$ cat src/rtl/sn_gen_arbiter.sv
// sn_gen_arbiter: round-robin front end for one shared stochastic-number
// generator. Grants one requester at a time, latches its operands, pulses the
// generator start/stop, passes the bit-streams back to the owner and reports a
// per-lane ones count at the end of each burst.
module sn_gen_arbiter #(
    parameter int NUM_REQ  = 4,
    parameter int NUM_LANE = 4,
    parameter int LANE_W   = 4,
    parameter int TIMEOUT  = 4
) (
    input  logic                               i_clk_sn_arb,
    input  logic                               i_rst_n_sn_arb,
    input  logic [NUM_REQ-1:0]                 i_req,
    input  logic [NUM_REQ*NUM_LANE*LANE_W-1:0] i_req_data,
    input  logic [NUM_REQ-1:0]                 i_abort,
    output logic [NUM_REQ-1:0]                 o_ack,
    output logic [NUM_REQ-1:0]                 o_sn_valid,
    output logic [NUM_LANE-1:0]                o_sn_bit,
    output logic [NUM_REQ-1:0]                 o_done,
    output logic [NUM_LANE*5-1:0]              o_ones_cnt,
    output logic                               o_aborted,
    output logic                               o_err,
    output logic                               o_busy,
    output logic [NUM_LANE*LANE_W-1:0]         o_gen_x_bn,
    output logic                               o_gen_start,
    output logic                               o_gen_stop,
    input  logic                               i_gen_isgen,
    input  logic [NUM_LANE-1:0]                i_gen_sn_bit
);

    localparam int SLICE_W = NUM_LANE * LANE_W;
    localparam int PTR_W   = $clog2(NUM_REQ);
    localparam int TMO_W   = $clog2(TIMEOUT + 1);
    localparam int CNT_W   = 5;
    // A 16-cycle burst can legally produce at most 15 ones; 16 marks overflow.
    localparam logic [CNT_W-1:0] CNT_SAT = CNT_W'(16);

    typedef enum logic [2:0] {
        S_IDLE,
        S_START,
        S_WAIT,
        S_STREAM,
        S_DONE
    } state_t;

    state_t                              state;
    logic [PTR_W-1:0]                    ptr;
    logic [PTR_W-1:0]                    owner;
    logic [SLICE_W-1:0]                  x_bn_q;
    logic [NUM_LANE-1:0][CNT_W-1:0]      ones_cnt;
    logic [NUM_LANE-1:0][CNT_W-1:0]      ones_next;
    logic [TMO_W-1:0]                    tmo_cnt;
    logic                                aborted_q;
    logic                                err_q;
    logic                                stop_q;

    logic [NUM_REQ-1:0][SLICE_W-1:0]     req_slices;
    logic [PTR_W:0]                      cand;
    logic [PTR_W-1:0]                    grant_idx;
    logic                                grant_found;
    logic [NUM_REQ-1:0]                  owner_oh;
    logic                                in_burst;
    logic                                stream_valid;
    logic                                abort_hit;

    // Requester r's operands occupy slice r of the flat input bus.
    assign req_slices = i_req_data;

    // Pick the first requester at or after the round-robin pointer.
    always_comb begin
        // NOTE: every variable gets a default first so no path infers a latch.
        grant_found = 1'b0;
        grant_idx   = '0;
        cand        = '0;
        for (int i = 0; i < NUM_REQ; i++) begin
            cand = {1'b0, ptr} + (PTR_W+1)'(i);
            if (cand >= (PTR_W+1)'(NUM_REQ)) begin
                cand = cand - (PTR_W+1)'(NUM_REQ);
            end
            if (!grant_found && i_req[cand[PTR_W-1:0]]) begin
                grant_found = 1'b1;
                grant_idx   = cand[PTR_W-1:0];
            end
        end
    end

    // Next ones counts: add this cycle's bits, saturating at 16.
    always_comb begin
        ones_next = ones_cnt;
        for (int l = 0; l < NUM_LANE; l++) begin
            if (i_gen_sn_bit[l] && (ones_cnt[l] != CNT_SAT)) begin
                ones_next[l] = ones_cnt[l] + CNT_W'(1);
            end
        end
    end

    assign owner_oh     = NUM_REQ'(1) << owner;
    assign in_burst     = (state == S_WAIT) || (state == S_STREAM);
    assign stream_valid = in_burst && i_gen_isgen;
    // Only the owner may stop the burst, and only the first abort cycle counts.
    assign abort_hit    = in_burst && i_abort[owner] && !aborted_q;

    // Acknowledge is combinational so operands are captured on the grant edge;
    // it is held off during reset so every output reads zero while reset is low.
    assign o_ack = (state == S_IDLE && grant_found && i_rst_n_sn_arb)
                   ? (NUM_REQ'(1) << grant_idx) : '0;

    assign o_sn_valid  = stream_valid ? owner_oh : '0;
    assign o_sn_bit    = i_gen_sn_bit & {NUM_LANE{stream_valid}};
    assign o_done      = (state == S_DONE) ? owner_oh : '0;
    assign o_ones_cnt  = ones_cnt;
    assign o_aborted   = aborted_q && (state == S_DONE);
    assign o_err       = err_q && (state == S_DONE);
    assign o_busy      = (state != S_IDLE);
    assign o_gen_x_bn  = x_bn_q;
    assign o_gen_start = (state == S_START);
    assign o_gen_stop  = stop_q;

    // Arbitration / burst FSM with its counters and registered flags.
    always_ff @(posedge i_clk_sn_arb or negedge i_rst_n_sn_arb) begin
        if (!i_rst_n_sn_arb) begin
            state     <= S_IDLE;
            ptr       <= '0;
            owner     <= '0;
            x_bn_q    <= '0;
            ones_cnt  <= '0;
            tmo_cnt   <= '0;
            aborted_q <= 1'b0;
            err_q     <= 1'b0;
            stop_q    <= 1'b0;
        end else begin
            // NOTE: non-blocking assignments so every register sees pre-edge values.
            stop_q <= 1'b0;
            case (state)
                S_IDLE: begin
                    if (grant_found) begin
                        owner  <= grant_idx;
                        x_bn_q <= req_slices[grant_idx];
                        state  <= S_START;
                    end
                end
                S_START: begin
                    ones_cnt  <= '0;
                    tmo_cnt   <= '0;
                    aborted_q <= 1'b0;
                    err_q     <= 1'b0;
                    state     <= S_WAIT;
                end
                S_WAIT: begin
                    if (abort_hit) begin
                        aborted_q <= 1'b1;
                        stop_q    <= 1'b1;
                    end
                    if (i_gen_isgen) begin
                        ones_cnt <= ones_next;
                        state    <= S_STREAM;
                    end else if (tmo_cnt == TMO_W'(TIMEOUT - 1)) begin
                        err_q <= 1'b1;
                        state <= S_DONE;
                    end else begin
                        tmo_cnt <= tmo_cnt + TMO_W'(1);
                    end
                end
                S_STREAM: begin
                    if (abort_hit) begin
                        aborted_q <= 1'b1;
                        stop_q    <= 1'b1;
                    end
                    // The cycle where isgen falls carries no valid bits.
                    if (i_gen_isgen) begin
                        ones_cnt <= ones_next;
                    end else begin
                        state <= S_DONE;
                    end
                end
                S_DONE: begin
                    ptr   <= (owner == PTR_W'(NUM_REQ - 1)) ? '0 : owner + PTR_W'(1);
                    state <= S_IDLE;
                end
                default: begin
                    state <= S_IDLE;
                end
            endcase
        end
    end

endmodule

$ cat config.mk
export PLATFORM = asap7
export DESIGN_NAME = sn_gen_arbiter
export DESIGN_NICKNAME = d
export VERILOG_FILES = /design/src/rtl/sn_gen_arbiter.sv
export SDC_FILE = /design/constraint.sdc
export NUM_CORES = 1
export LEC_CHECK = 0
export BUFFER_PORTS_ARGS = -buffer_cell BUFx2_ASAP7_75t_R
export CORE_ASPECT_RATIO = 1.5
export CORE_UTILIZATION = 55
export CORNER = TC
export CTS_BUF_LIST = BUFx16f_ASAP7_75t_R
export DETAILED_ROUTE_END_ITERATION = 7
export GPL_ROUTABILITY_DRIVEN = 0
export PLACE_DENSITY = 0.86
export SYNTH_ARGS = -nofsm -noshare
export SYNTH_HDL_FRONTEND = slang
export SYNTH_SLANG_ARGS = --single-unit
export TNS_END_PERCENT = 50
$ cat constraint.sdc
# times in ps, capacitances in fF
create_clock -name i_clk_sn_arb -period 625 [get_ports i_clk_sn_arb]
set_input_delay 125 -clock i_clk_sn_arb [delete_from_list [all_inputs] [get_ports i_clk_sn_arb]]
set_output_delay 125 -clock i_clk_sn_arb [all_outputs]
set_load 10 [all_outputs]
$ cat asap7_excerpts/config.mk
# Excerpt of asap7/config.mk
# The design's config.mk overrides what is set with ?=.
export DONT_USE_CELLS          = *x1p*_ASAP7* *xp*_ASAP7*
export DONT_USE_CELLS          += SDF* ICG*
export MIN_ROUTING_LAYER       ?= M2
export MIN_CLK_ROUTING_LAYER   ?= M4
export MAX_ROUTING_LAYER       ?= M7
$ cat asap7_excerpts/tech.lef
# Excerpt of asap7/lef/asap7_tech_1x_201209.lef
LAYER M1
  TYPE ROUTING ;
  DIRECTION VERTICAL ;
  PITCH 0.036 ;
  WIDTH 0.018 ;
END M1
LAYER M2
  TYPE ROUTING ;
  DIRECTION HORIZONTAL ;
  WIDTH 0.018 ;
  PITCH 0.045 0.036 ;
END M2
LAYER M3
  TYPE ROUTING ;
  DIRECTION VERTICAL ;
  PITCH 0.036 ;
  WIDTH 0.018 ;
END M3
LAYER M4
  TYPE ROUTING ;
  DIRECTION HORIZONTAL ;
  PITCH 0.048 ;
  WIDTH 0.024 ;
END M4
LAYER M5
  TYPE ROUTING ;
  DIRECTION VERTICAL ;
  PITCH 0.048 ;
  WIDTH 0.024 ;
END M5
LAYER M6
  TYPE ROUTING ;
  DIRECTION HORIZONTAL ;
  PITCH 0.064 ;
  WIDTH 0.032 ;
END M6
LAYER M7
  TYPE ROUTING ;
  DIRECTION VERTICAL ;
  PITCH 0.064 ;
  WIDTH 0.032 ;
  TYPE ROUTING ;
  DIRECTION VERTICAL ;
END M7
# Excerpt of asap7/lef/asap7sc7p5t_28_R_1x_220121a.lef
SITE asap7sc7p5t
  CLASS CORE ;
  SIZE 0.054 BY 0.270 ;
END asap7sc7p5t
$ cat asap7_excerpts/setRC.tcl
# Excerpt of asap7/setRC.tcl
# Resistance in kohm and capacitance in fF, per um of wire. Final timing uses extracted values instead.
set_layer_rc -layer M2 -resistance 4.62311E-02 -capacitance 1.84542E-01
set_layer_rc -layer M3 -resistance 3.63251E-02 -capacitance 1.53955E-01
set_layer_rc -layer M4 -resistance 2.03083E-02 -capacitance 1.89434E-01
set_layer_rc -layer M5 -resistance 1.93005E-02 -capacitance 1.71593E-01
set_layer_rc -layer M6 -resistance 1.18619E-02 -capacitance 1.76146E-01
set_layer_rc -layer M7 -resistance 1.25311E-02 -capacitance 1.47030E-01
set_wire_rc -signal -resistance 3.23151E-02 -capacitance 1.73323E-01
set_wire_rc -clock -resistance 5.13971E-02 -capacitance 1.44549E-01
$ cat asap7_excerpts/cells.lib
/* An excerpt, not the whole library; the values are those that the flow read. Cells: for some kinds
   of gate, the type with the most total area after synthesis. Some cells of the worst setup path
   after layout are included. Some of that path's arcs have their delay table, in full. The other
   tables are samples, cut to their first index points. Units and nominal conditions, the same in
   each file, are given once. Other cells, attributes and tables are omitted. */
/* asap7/lib/NLDM/asap7sc7p5t_AO_RVT_TT_nldm_211120.lib.gz */
library (asap7sc7p5t_AO_RVT_TT_nldm_211120) {
  delay_model : table_lookup;
  capacitive_load_unit (1,ff);
  leakage_power_unit : "1pW";
  time_unit : "1ps";
  voltage_unit : "1V";
  input_threshold_pct_fall : 50;
  input_threshold_pct_rise : 50;
  nom_temperature : 25;
  nom_voltage : 0.7;
  output_threshold_pct_fall : 50;
  output_threshold_pct_rise : 50;
  slew_lower_threshold_pct_fall : 10;
  slew_lower_threshold_pct_rise : 10;
  slew_upper_threshold_pct_fall : 90;
  slew_upper_threshold_pct_rise : 90;
  operating_conditions (PVT_0P7V_25C) {
    process : 1;
    temperature : 25;
    voltage : 0.7;
  }
  cell (AO221x1_ASAP7_75t_R) {
    area : 0.1458;
    leakage_power () {
      value : 116.07;
    }
    pin (Y) {
      direction : output;
      function : "(A1 * A2) + (B1 * B2) + (C)";
      max_capacitance : 46.08;
    }
    pin (A1) {
      direction : input;
      capacitance : 0.47191;
      rise_capacitance : 0.464921;
      fall_capacitance : 0.47191;
    }
    pin (A2) {
      direction : input;
      capacitance : 0.437606;
      rise_capacitance : 0.435392;
      fall_capacitance : 0.437606;
    }
    pin (B1) {
      direction : input;
      capacitance : 0.517836;
      rise_capacitance : 0.517645;
      fall_capacitance : 0.517836;
    }
    pin (B2) {
      direction : input;
      capacitance : 0.484954;
      rise_capacitance : 0.484954;
      fall_capacitance : 0.479405;
    }
    pin (C) {
      direction : input;
      capacitance : 0.481658;
      rise_capacitance : 0.475252;
      fall_capacitance : 0.481658;
    }
  }
}
/* asap7/lib/NLDM/asap7sc7p5t_INVBUF_RVT_TT_nldm_220122.lib.gz */
library (asap7sc7p5t_INVBUF_RVT_TT_nldm_211120) {
  lu_table_template (delay_template_7x7_x1) {
    variable_1 : input_net_transition;
    variable_2 : total_output_net_capacitance;
  }
  cell (BUFx2_ASAP7_75t_R) {
    area : 0.0729;
    pin (Y) {
      direction : output;
      function : "A";
      max_capacitance : 92.16;
      timing () {
        related_pin : "A";
        timing_sense : positive_unate;
        timing_type : combinational;
        cell_rise (delay_template_7x7_x1) {
          index_1 ("5, 10, 20, 40, 80, 160, 320");
          index_2 ("1.44, 2.88, 5.76, 11.52, 23.04, 46.08, 92.16");
          values ( \
            "17.1391, 20.4947, 26.5415, 38.1179, 60.9729, 106.576, 197.685", \
            "18.9382, 22.2233, 28.3809, 39.8884, 62.7182, 108.327, 199.436", \
            "22.2077, 25.515, 31.5351, 43.0399, 65.9169, 111.526, 202.637", \
            "27.6291, 31.04, 37.1229, 48.6769, 71.4952, 117.088, 208.215", \
            "34.9755, 38.488, 44.615, 56.2311, 79.1033, 124.755, 215.846", \
            "44.65, 48.4698, 54.6971, 66.3408, 89.2373, 135.164, 226.117", \
            "56.8816, 61.3067, 67.9985, 79.7046, 102.412, 148.057, 239.265" \
          );
        }
      }
    }
    pin (A) {
      direction : input;
      capacitance : 0.534279;
      rise_capacitance : 0.534279;
      fall_capacitance : 0.53423;
    }
  }
  cell (INVx1_ASAP7_75t_R) {
    area : 0.04374;
    leakage_power () {
      value : 51.1588;
    }
    pin (Y) {
      direction : output;
      function : "!A";
      max_capacitance : 46.08;
    }
    pin (A) {
      direction : input;
      capacitance : 0.619928;
      rise_capacitance : 0.619928;
      fall_capacitance : 0.619647;
    }
  }
}
/* asap7/lib/NLDM/asap7sc7p5t_OA_RVT_TT_nldm_211120.lib.gz */
library (asap7sc7p5t_OA_RVT_TT_nldm_211120) {
  cell (OA211x2_ASAP7_75t_R) {
    area : 0.11664;
    leakage_power () {
      value : 158.446;
    }
    pin (Y) {
      direction : output;
      function : "(A1 * B * C) + (A2 * B * C)";
      max_capacitance : 92.16;
    }
    pin (A1) {
      direction : input;
      capacitance : 0.488092;
      rise_capacitance : 0.483123;
      fall_capacitance : 0.488092;
    }
    pin (A2) {
      direction : input;
      capacitance : 0.516908;
      rise_capacitance : 0.516651;
      fall_capacitance : 0.516908;
    }
    pin (B) {
      direction : input;
      capacitance : 0.393812;
      rise_capacitance : 0.393812;
      fall_capacitance : 0.387549;
    }
    pin (C) {
      direction : input;
      capacitance : 0.404454;
      rise_capacitance : 0.404454;
      fall_capacitance : 0.395856;
    }
  }
}
/* asap7/lib/NLDM/asap7sc7p5t_SEQ_RVT_TT_nldm_220123.lib */
library (asap7sc7p5t_SEQ_RVT_TT_nldm_220123) {
  power_lut_template (passive_power_template_7x1) {
    variable_1 : input_transition_time;
  }
  cell (DFFASRHQNx1_ASAP7_75t_R) {
    area : 0.37908;
    leakage_power () {
      value : 288.555;
    }
    pin (QN) {
      direction : output;
      function : "IQN";
      max_capacitance : 46.08;
    }
    pin (CLK) {
      direction : input;
      capacitance : 0.462899;
      rise_capacitance : 0.462899;
      fall_capacitance : 0.461096;
      internal_power () {
        when : "(!D * !RESETN * !SETN * !QN)";
        rise_power (passive_power_template_7x1) {
          index_1 ("5, 10");
          values ( \
            "0.267014, 0.264108" \
          );
        }
      }
    }
    pin (D) {
      direction : input;
      capacitance : 0.561679;
      rise_capacitance : 0.561679;
      fall_capacitance : 0.558755;
    }
    pin (RESETN) {
      direction : input;
      capacitance : 0.73979;
      rise_capacitance : 0.73979;
      fall_capacitance : 0.737324;
    }
    pin (SETN) {
      direction : input;
      capacitance : 1.07945;
      rise_capacitance : 1.07724;
      fall_capacitance : 1.07945;
    }
    ff (IQN,IQNN) {
      clear : "!SETN";
      clocked_on : "CLK";
      next_state : "!D";
      preset : "!RESETN";
    }
  }
}
/* asap7/lib/NLDM/asap7sc7p5t_SIMPLE_RVT_TT_nldm_211120.lib.gz */
library (asap7sc7p5t_SIMPLE_RVT_TT_nldm_211120) {
  lu_table_template (delay_template_7x7_x1) {
    variable_1 : input_net_transition;
    variable_2 : total_output_net_capacitance;
  }
  cell (AND2x2_ASAP7_75t_R) {
    area : 0.08748;
    leakage_power () {
      value : 149.786;
    }
    pin (Y) {
      direction : output;
      function : "(A * B)";
      max_capacitance : 92.16;
      timing () {
        related_pin : "B";
        timing_sense : positive_unate;
        timing_type : combinational;
        cell_rise (delay_template_7x7_x1) {
          index_1 ("5, 10, 20, 40, 80, 160, 320");
          index_2 ("1.44, 2.88, 5.76, 11.52, 23.04, 46.08, 92.16");
          values ( \
            "19.3874, 22.9997, 29.2926, 41.028, 63.9819, 109.645, 200.823", \
            "21.042, 24.6474, 30.9179, 42.684, 65.5665, 111.298, 202.421", \
            "24.0901, 27.6689, 33.958, 45.7099, 68.6626, 114.338, 205.529", \
            "29.1856, 32.8519, 39.2134, 50.9233, 73.883, 119.549, 210.757", \
            "35.9253, 39.6315, 46.0417, 57.8838, 80.9535, 126.654, 217.862", \
            "44.7857, 48.6958, 55.1477, 66.9493, 90.0904, 136.087, 227.247", \
            "55.5272, 59.9823, 66.7524, 78.5316, 101.355, 147.208, 238.648" \
          );
        }
      }
    }
    pin (A) {
      direction : input;
      capacitance : 0.483326;
      rise_capacitance : 0.483326;
      fall_capacitance : 0.470103;
    }
    pin (B) {
      direction : input;
      capacitance : 0.526322;
      rise_capacitance : 0.526025;
      fall_capacitance : 0.526322;
    }
  }
  cell (OR3x2_ASAP7_75t_R) {
    area : 0.10206;
    pin (Y) {
      direction : output;
      function : "(A) + (B) + (C)";
      max_capacitance : 92.16;
      timing () {
        related_pin : "C";
        timing_sense : positive_unate;
        timing_type : combinational;
        cell_rise (delay_template_7x7_x1) {
          index_1 ("5, 10, 20, 40, 80, 160, 320");
          index_2 ("1.44, 2.88, 5.76, 11.52, 23.04, 46.08, 92.16");
          values ( \
            "16.3867, 19.6712, 25.6765, 37.263, 60.1673, 105.817, 197.02", \
            "18.1398, 21.4145, 27.4305, 39.012, 61.9226, 107.574, 198.776", \
            "21.5218, 24.7699, 30.7631, 42.3513, 65.2673, 110.927, 202.133", \
            "26.9365, 30.2379, 36.2818, 47.8629, 70.8016, 116.472, 207.676", \
            "34.2082, 37.5848, 43.6969, 55.2306, 78.2795, 123.939, 215.152", \
            "43.6812, 47.3125, 53.4683, 65.0595, 87.989, 134.011, 224.988", \
            "55.4315, 59.5367, 66.0745, 77.8087, 100.523, 146.292, 237.382" \
          );
        }
      }
    }
    pin (A) {
      direction : input;
      capacitance : 0.59146;
      rise_capacitance : 0.59146;
      fall_capacitance : 0.590717;
    }
    pin (B) {
      direction : input;
      capacitance : 0.551112;
      rise_capacitance : 0.539741;
      fall_capacitance : 0.551112;
    }
    pin (C) {
      direction : input;
      capacitance : 0.58047;
      rise_capacitance : 0.568895;
      fall_capacitance : 0.58047;
    }
  }
}
== Word level (Yosys, flattened, before mapping) ==
Index checks and enable logic that the tools add are counted.

* Input bits: 79
* Output and inout port bits: 57
* Word-level logic and storage cells: 142
* Register bits after elaboration: 49

* Equality and inequality tests: 22
* Multiplexer cells: 49
* Reductions and logical operators: 33
* Add/subtract/negate cells: 13
* Shift-type cells: 2
* Bitwise gates (word level): 1
* Magnitude comparators: 10

{| class="wikitable"
|+ Operator list
! kind !! number
|-
| 20-bit one-hot mux with 2 select lines || 1
|-
| 16-bit binary-select mux with 2-bit select || 1
|-
| 3-bit AND reduction || 7
|-
| 5-bit by 1-bit adder with 5-bit output (second input constant) || 4
|-
| 20-bit 2-to-1 mux || 1
|-
| 5-bit 2-to-1 mux || 4
|-
| 5-bit inequality test (second input constant) || 4
|-
| 2-bit by 3-bit less-than comparator with 1-bit output (second input constant) || 6
|-
| 2-bit 2-to-1 mux || 9
|-
| 3-bit 2-to-1 mux || 6
|-
| 16-bit 2-to-1 mux || 1
|-
| 1-bit logical AND || 14
|-
| 1-bit 2-to-1 mux || 14
|-
| 2-bit by 1-bit inequality test with 1-bit output (second input constant) || 7
|-
| 4-bit 2-to-1 mux || 3
|-
| 3-bit one-hot mux with 4 select lines || 1
|-
| 1-bit binary-select mux with 2-bit select || 5
|-
| 3-bit by 2-bit equality test with 1-bit output (second input constant) || 3
|-
| 3-bit >= comparator (second input constant) || 3
|-
| 2-bit inequality test (second input constant) || 4
|-
| 1-bit by 2-bit left shift with 4-bit output (first input constant) || 2
|-
| 2-bit by 1-bit subtractor with 2-bit output (second input constant) || 4
|-
| 2-bit by 2-bit adder with 3-bit output (second input constant) || 2
|-
| 3-bit one-hot mux with 2 select lines || 1
|-
| 17 further kinds || 23
|}

== Depth between registers and ports, before layout ==
* Depth in word-level cells: 17
* Gate-level depth with buffers: 8
* Mapped depth without buffers: 6

== Least setup slack after synthesis ==
Ideal clock, no wire load.

* Kind: input to output
* Start: input port i_req[3]
* End: output port o_ack[2]
* Arrival time: 327.0 ps
* Setup slack: 173.0 ps
* Stages: 7
* Cell sequence: BUFx6f -> OR2x2 -> BUFx6f -> OR3x2 -> AND2x2 -> BUFx3 -> AND3x1

* Longest elaborated chain between the ends: 15

{| class="wikitable"
|+ Ends and longest elaborated chain
! what !! line !! text
|-
| start: declaration || 13 || <nowiki>input logic [NUM_REQ-1:0] i_req,</nowiki>
|-
| 1-bit binary-select mux with 2-bit select || 80 || <nowiki>if (!grant_found && i_req[cand[PTR_W-1:0]]) begin</nowiki>
|-
| 1-bit 2-to-1 mux (not written as such) || 80 ||
|-
| 1-bit 2-to-1 mux || 80 ||
|-
| 1-bit zero test || 80 ||
|-
| 1-bit logical AND || 80 ||
|-
| 1-bit 2-to-1 mux || 80 ||
|-
| 1-bit zero test || 80 ||
|-
| 1-bit logical AND || 80 ||
|-
| 1-bit 2-to-1 mux || 80 ||
|-
| 1-bit zero test || 80 ||
|-
| 1-bit logical AND || 80 ||
|-
| 1-bit 2-to-1 mux || 80 ||
|-
| 1-bit logical AND (2 in a row) || 105 || <nowiki>assign o_ack = (state == S_IDLE && grant_found && i_rst_n_sn_arb)</nowiki>
|-
| 4-bit 2-to-1 mux (*) || 106 || <nowiki>? (NUM_REQ'(1) << grant_idx) : '0;</nowiki>
|-
| end: declaration || 16 || <nowiki>output logic [NUM_REQ-1:0] o_ack,</nowiki>
|}

Every way passes the cells marked *; elsewhere a longest branch is shown, timed or not. The select of a mux whose other input is x is not followed.

== Worst setup path after layout ==
* Start: input port i_req[3]
* End: output port o_ack[0]

The elaborated chain is that of the path after synthesis.

== Cells and area after synthesis, for the excerpt's cell types ==
{| class="wikitable"
|+ Cells by type
! cell type !! number !! area (sq um)
|-
| DFFASRHQNx1 || 49 || 18.575
|-
| OA211x2 || 39 || 4.549
|-
| AO221x1 || 20 || 2.916
|-
| INVx1 || 60 || 2.624
|-
| AND2x2 || 17 || 1.487
|-
| BUFx2 || 14 || 1.021
|-
| OR3x2 || 1 || 0.102
|-
| types not in the excerpt (26) || 192 || 19.989
|-
| all cells || 392 || 51.263
|}

== Worst setup path after layout, arc by arc ==
Loads are pin plus wire capacitance. Wire resistance can move a delay away from a plain table lookup.

* Kind: input to output
* Arrival at the input port: 125.0 ps

{| class="wikitable"
|+ Arcs
! cell type !! timing arc !! edges !! wire delay to the input (ps) !! slew at the input (ps) !! load capacitance (fF) !! cell delay (ps)
|-
| BUFx2 || A to Y || rise to rise || 0.0 || 0.1 || 6.55 || 26.0
|-
| OR2x2 || A to Y || rise to rise || 1.1 || 34.0 || 11.14 || 46.7
|-
| OR3x2 || C to Y || rise to rise || 0.6 || 56.8 || 3.38 || 34.3
|-
| AND2x2 || B to Y || rise to rise || 0.3 || 19.7 || 16.01 || 52.7
|-
| AND3x1 || B to Y || rise to rise || 2.7 || 80.2 || 0.73 || 36.1
|-
| BUFx2 || A to Y || rise to rise || 0.1 || 15.1 || 10.17 || 38.4
|}

* Arrival time: 364.7 ps
* Required time: 500.0 ps
* Setup slack: 135.3 ps

==> results.cfg <==
[outcome]
run_status = complete, no violations

[yosys]
yosys-top-cells-area = DFFASRHQNx1 36%, OA211x2 8.9%, OA21x2 7.8%
synthMostInstantiatedCell = INVx1
ffs_latches_synth = 49
mappedNetlistArea_um2 = 51.3
synth-async-reset-ratio = 1.00
synth_top_area_frac = 0.362
synth_top_flop_cell = DFFASRHQNx1
postSynthAreaPerCell_um2 = 0.131
post_synth_inst_count = 392
ys.warnings.count = 1
commonest_cells_in_the_netlist = 60 x INVx1, 49 x DFFASRHQNx1, 39 x OA211x2, 39 x OA21x2, 29 x AO21x1
synth_largest_area_cell = DFFASRHQNx1
synth.distinct_cells = 33
ys_seq_area_frac = 0.362

[cts]
clk_root_buffer_cell = BUFx16f
cts_post_setup_buffers_inserted = 0
cts_buffers = 5
clock_path_buffers = 2
htreeDepth = 2
clk-insertion-delay-late_ps = 42
clock-sinks = 49
holdBufCountCts = 0
number_of_gates_resized_after_cts = 0
tritoncts_clock_tree = done
cts.reportedPaths.clkPinSlew_ps = 11

[route]
postRouteAntennaNets = 0
drt_drc_violations_left = 0
avgRoutedWirePerCell_um = 1.98
vias_per_cell = 6.95
dr.first_iter.drc_count = 155
vias = 4478
detailed_routing_iterations_pass_1 = 4
wl_um = 1280

[pwr]
power.static_leakage_nw = 47.4
fin_total_pwr_mw = 0.750
power-per-cell-area_nw_per_um2 = 11500
irDropWorstVdd_mv = 4.41

[sta]
finalSetupViolations = 0
setup_total_negative_slack_ps = 0
final_max_slew_viol_count = 0
timing.final.crit_share = 0.783
tightest_pin_transition_ps = 143
max_slew_margin = 0.554
fin_hold_ws_ps = 59.0
rsz0062_at_grt = no
fin_ws_ps = 135
fmaxAchievable_mhz = 2040
finClkSkew_ps = 3.08
final.min_clock_period_ps = 490
report.final.hold_viol_count = 0

[cells_and_area]
synthToLayoutAreaGrowth_pct = 27.1
final.fill_count = 497
antenna_cells = 0
finalInstanceArea_um2 = 65.2
drive_above_1_share = 0.484
nNetsFinal = 637

[global_routing]
grt_remaining_overflow = 0
groute.usage.overall = 0.112
first_global_vias = 4321
wire_length_of_the_first_global_routing_pass_um = 2000
pin_count_of_the_biggest_net_entering_global_routing = 29

[place]
placed_area_um2 = 63.5
buffer_ports.inserted = 135
pre_cts_ws_ps = 138
detailed_placement_wirelength_estimate_um = 994

[floorplanning]
dieArea_um2 = 137
dieHeight_um = 13.8
pin_count = 136
floorplan.initialDensity = 0.564
floorplan.core_area_um2 = 90.9
die_w_um = 9.88
rows = 43

[critical_path]
crit_fanout = 22
cp-start-kind = primary input
required_ps = 500
setup.worst_path.class = in -> out
worst-endpoint-arrival_ps = 365
setup.worst_path.end_class = output pin

[hold_path]
class_of_the_most_critical_hold_timing_path = reg -> reg

[job]
max_cap_violations = 0
==> per-layer routing <==
metal / global-route usage / share of wire / vias up / wire length [um]
M7: 0 / 0 / - / 0
M6: 0 / 0 / 0 / 0
M5: 0.0420 / 0.049 / 0 / 62
M4: 0.0400 / 0.12 / 60 / 156
M3: 0.244 / 0.52 / 356 / 662
M2: 0.216 / 0.31 / 2366 / 396
M1: - / - / 1696 / -
==> through the flow <==
stage                util  std cells
floorplan               -        440
global placement    0.698        637
detailed placement  0.698        637
CTS                 0.717        644
global route        0.717        644
finish              0.717        644
==> state kept, by name, indices dropped and copies added (netlist names) <==
name / flops
aborted_q: 1
err_q: 1
o_gen_stop: 1
o_gen_x_bn: 16
o_ones_cnt: 20
owner: 2
ptr: 2
state: 3
tmo_cnt: 3
==> path summary, 6_finish.rpt <==
path                                        start                endpoint  slack, ps  cells past startpoint
min reg2reg                tmo_cnt[2]$_DFFE_PN0P_  tmo_cnt[2]$_DFFE_PN0P_         59                      1
max                                      i_req[3]                o_ack[0]        135                      6
min                        tmo_cnt[2]$_DFFE_PN0P_  tmo_cnt[2]$_DFFE_PN0P_         59                      1
min in group asynchronous          i_rst_n_sn_arb      ptr[1]$_DFFE_PN0P_        101                      1
max in group asynchronous          i_rst_n_sn_arb    o_gen_stop$_DFF_PN0_        415                      2
max reg2reg                  state[2]$_DFFE_PN0P_  tmo_cnt[1]$_DFFE_PN0P_        281                      6
==> logic make-up after synthesis <==
family / after synthesis / share of synthesized area
other cells: 1 / 0.000853
xor+xnor: 1 / 0.00313
compound gates: 171 / 0.386
buf+inv: 88 / 0.101
simple gates: 82 / 0.147
flops: 49 / 0.362
==> critical path, cell delays in order <==
cell and delay, ps:
BUFx2 26, OR2x2 47, OR3x2 34, AND2x2 53, AND3x1 36, BUFx2 38
==> cells in the final DEF, fill, tap and decap left out, types with 5 or more instances in the layout <==
cell,count
NAND2x1,15
DFFASRHQNx1,49
AO21x1,29
AND4x1,6
OR4x1,5
OR3x1,6
BUFx16f,5
INVx1,61
BUFx2,135
OA22x2,16
AND2x2,17
OAI21x1,17
OR2x2,9
AND3x1,16
AO221x1,20
OA211x2,39
OA21x2,39
TIEHIx1,49
==> power breakdown <==
part           switching (mW)  leakage, nW  internal, mW  total (mW)
clock network          0.0347         2.63        0.0560      0.0907
registers              0.0462         8.19         0.143       0.189
logic                   0.292         36.6         0.178       0.470
total                   0.373         47.4         0.377       0.750
==> layout make-up <==
cell class | instances | area, um2 | share of cell area
multi-input combinational | 254 | 27.5 | 0.422
tie | 49 | 2.14 | 0.0329
clock inverter | 2 | 0.102 | 0.00157
clock buffer | 5 | 1.60 | 0.0246
timing repair buffer | 136 | 9.93 | 0.152
sequential | 49 | 18.6 | 0.285
tap | 86 | 2.51 | 0.0385
inverter | 63 | 2.83 | 0.0434
Power figures use the tool's default switching activity.
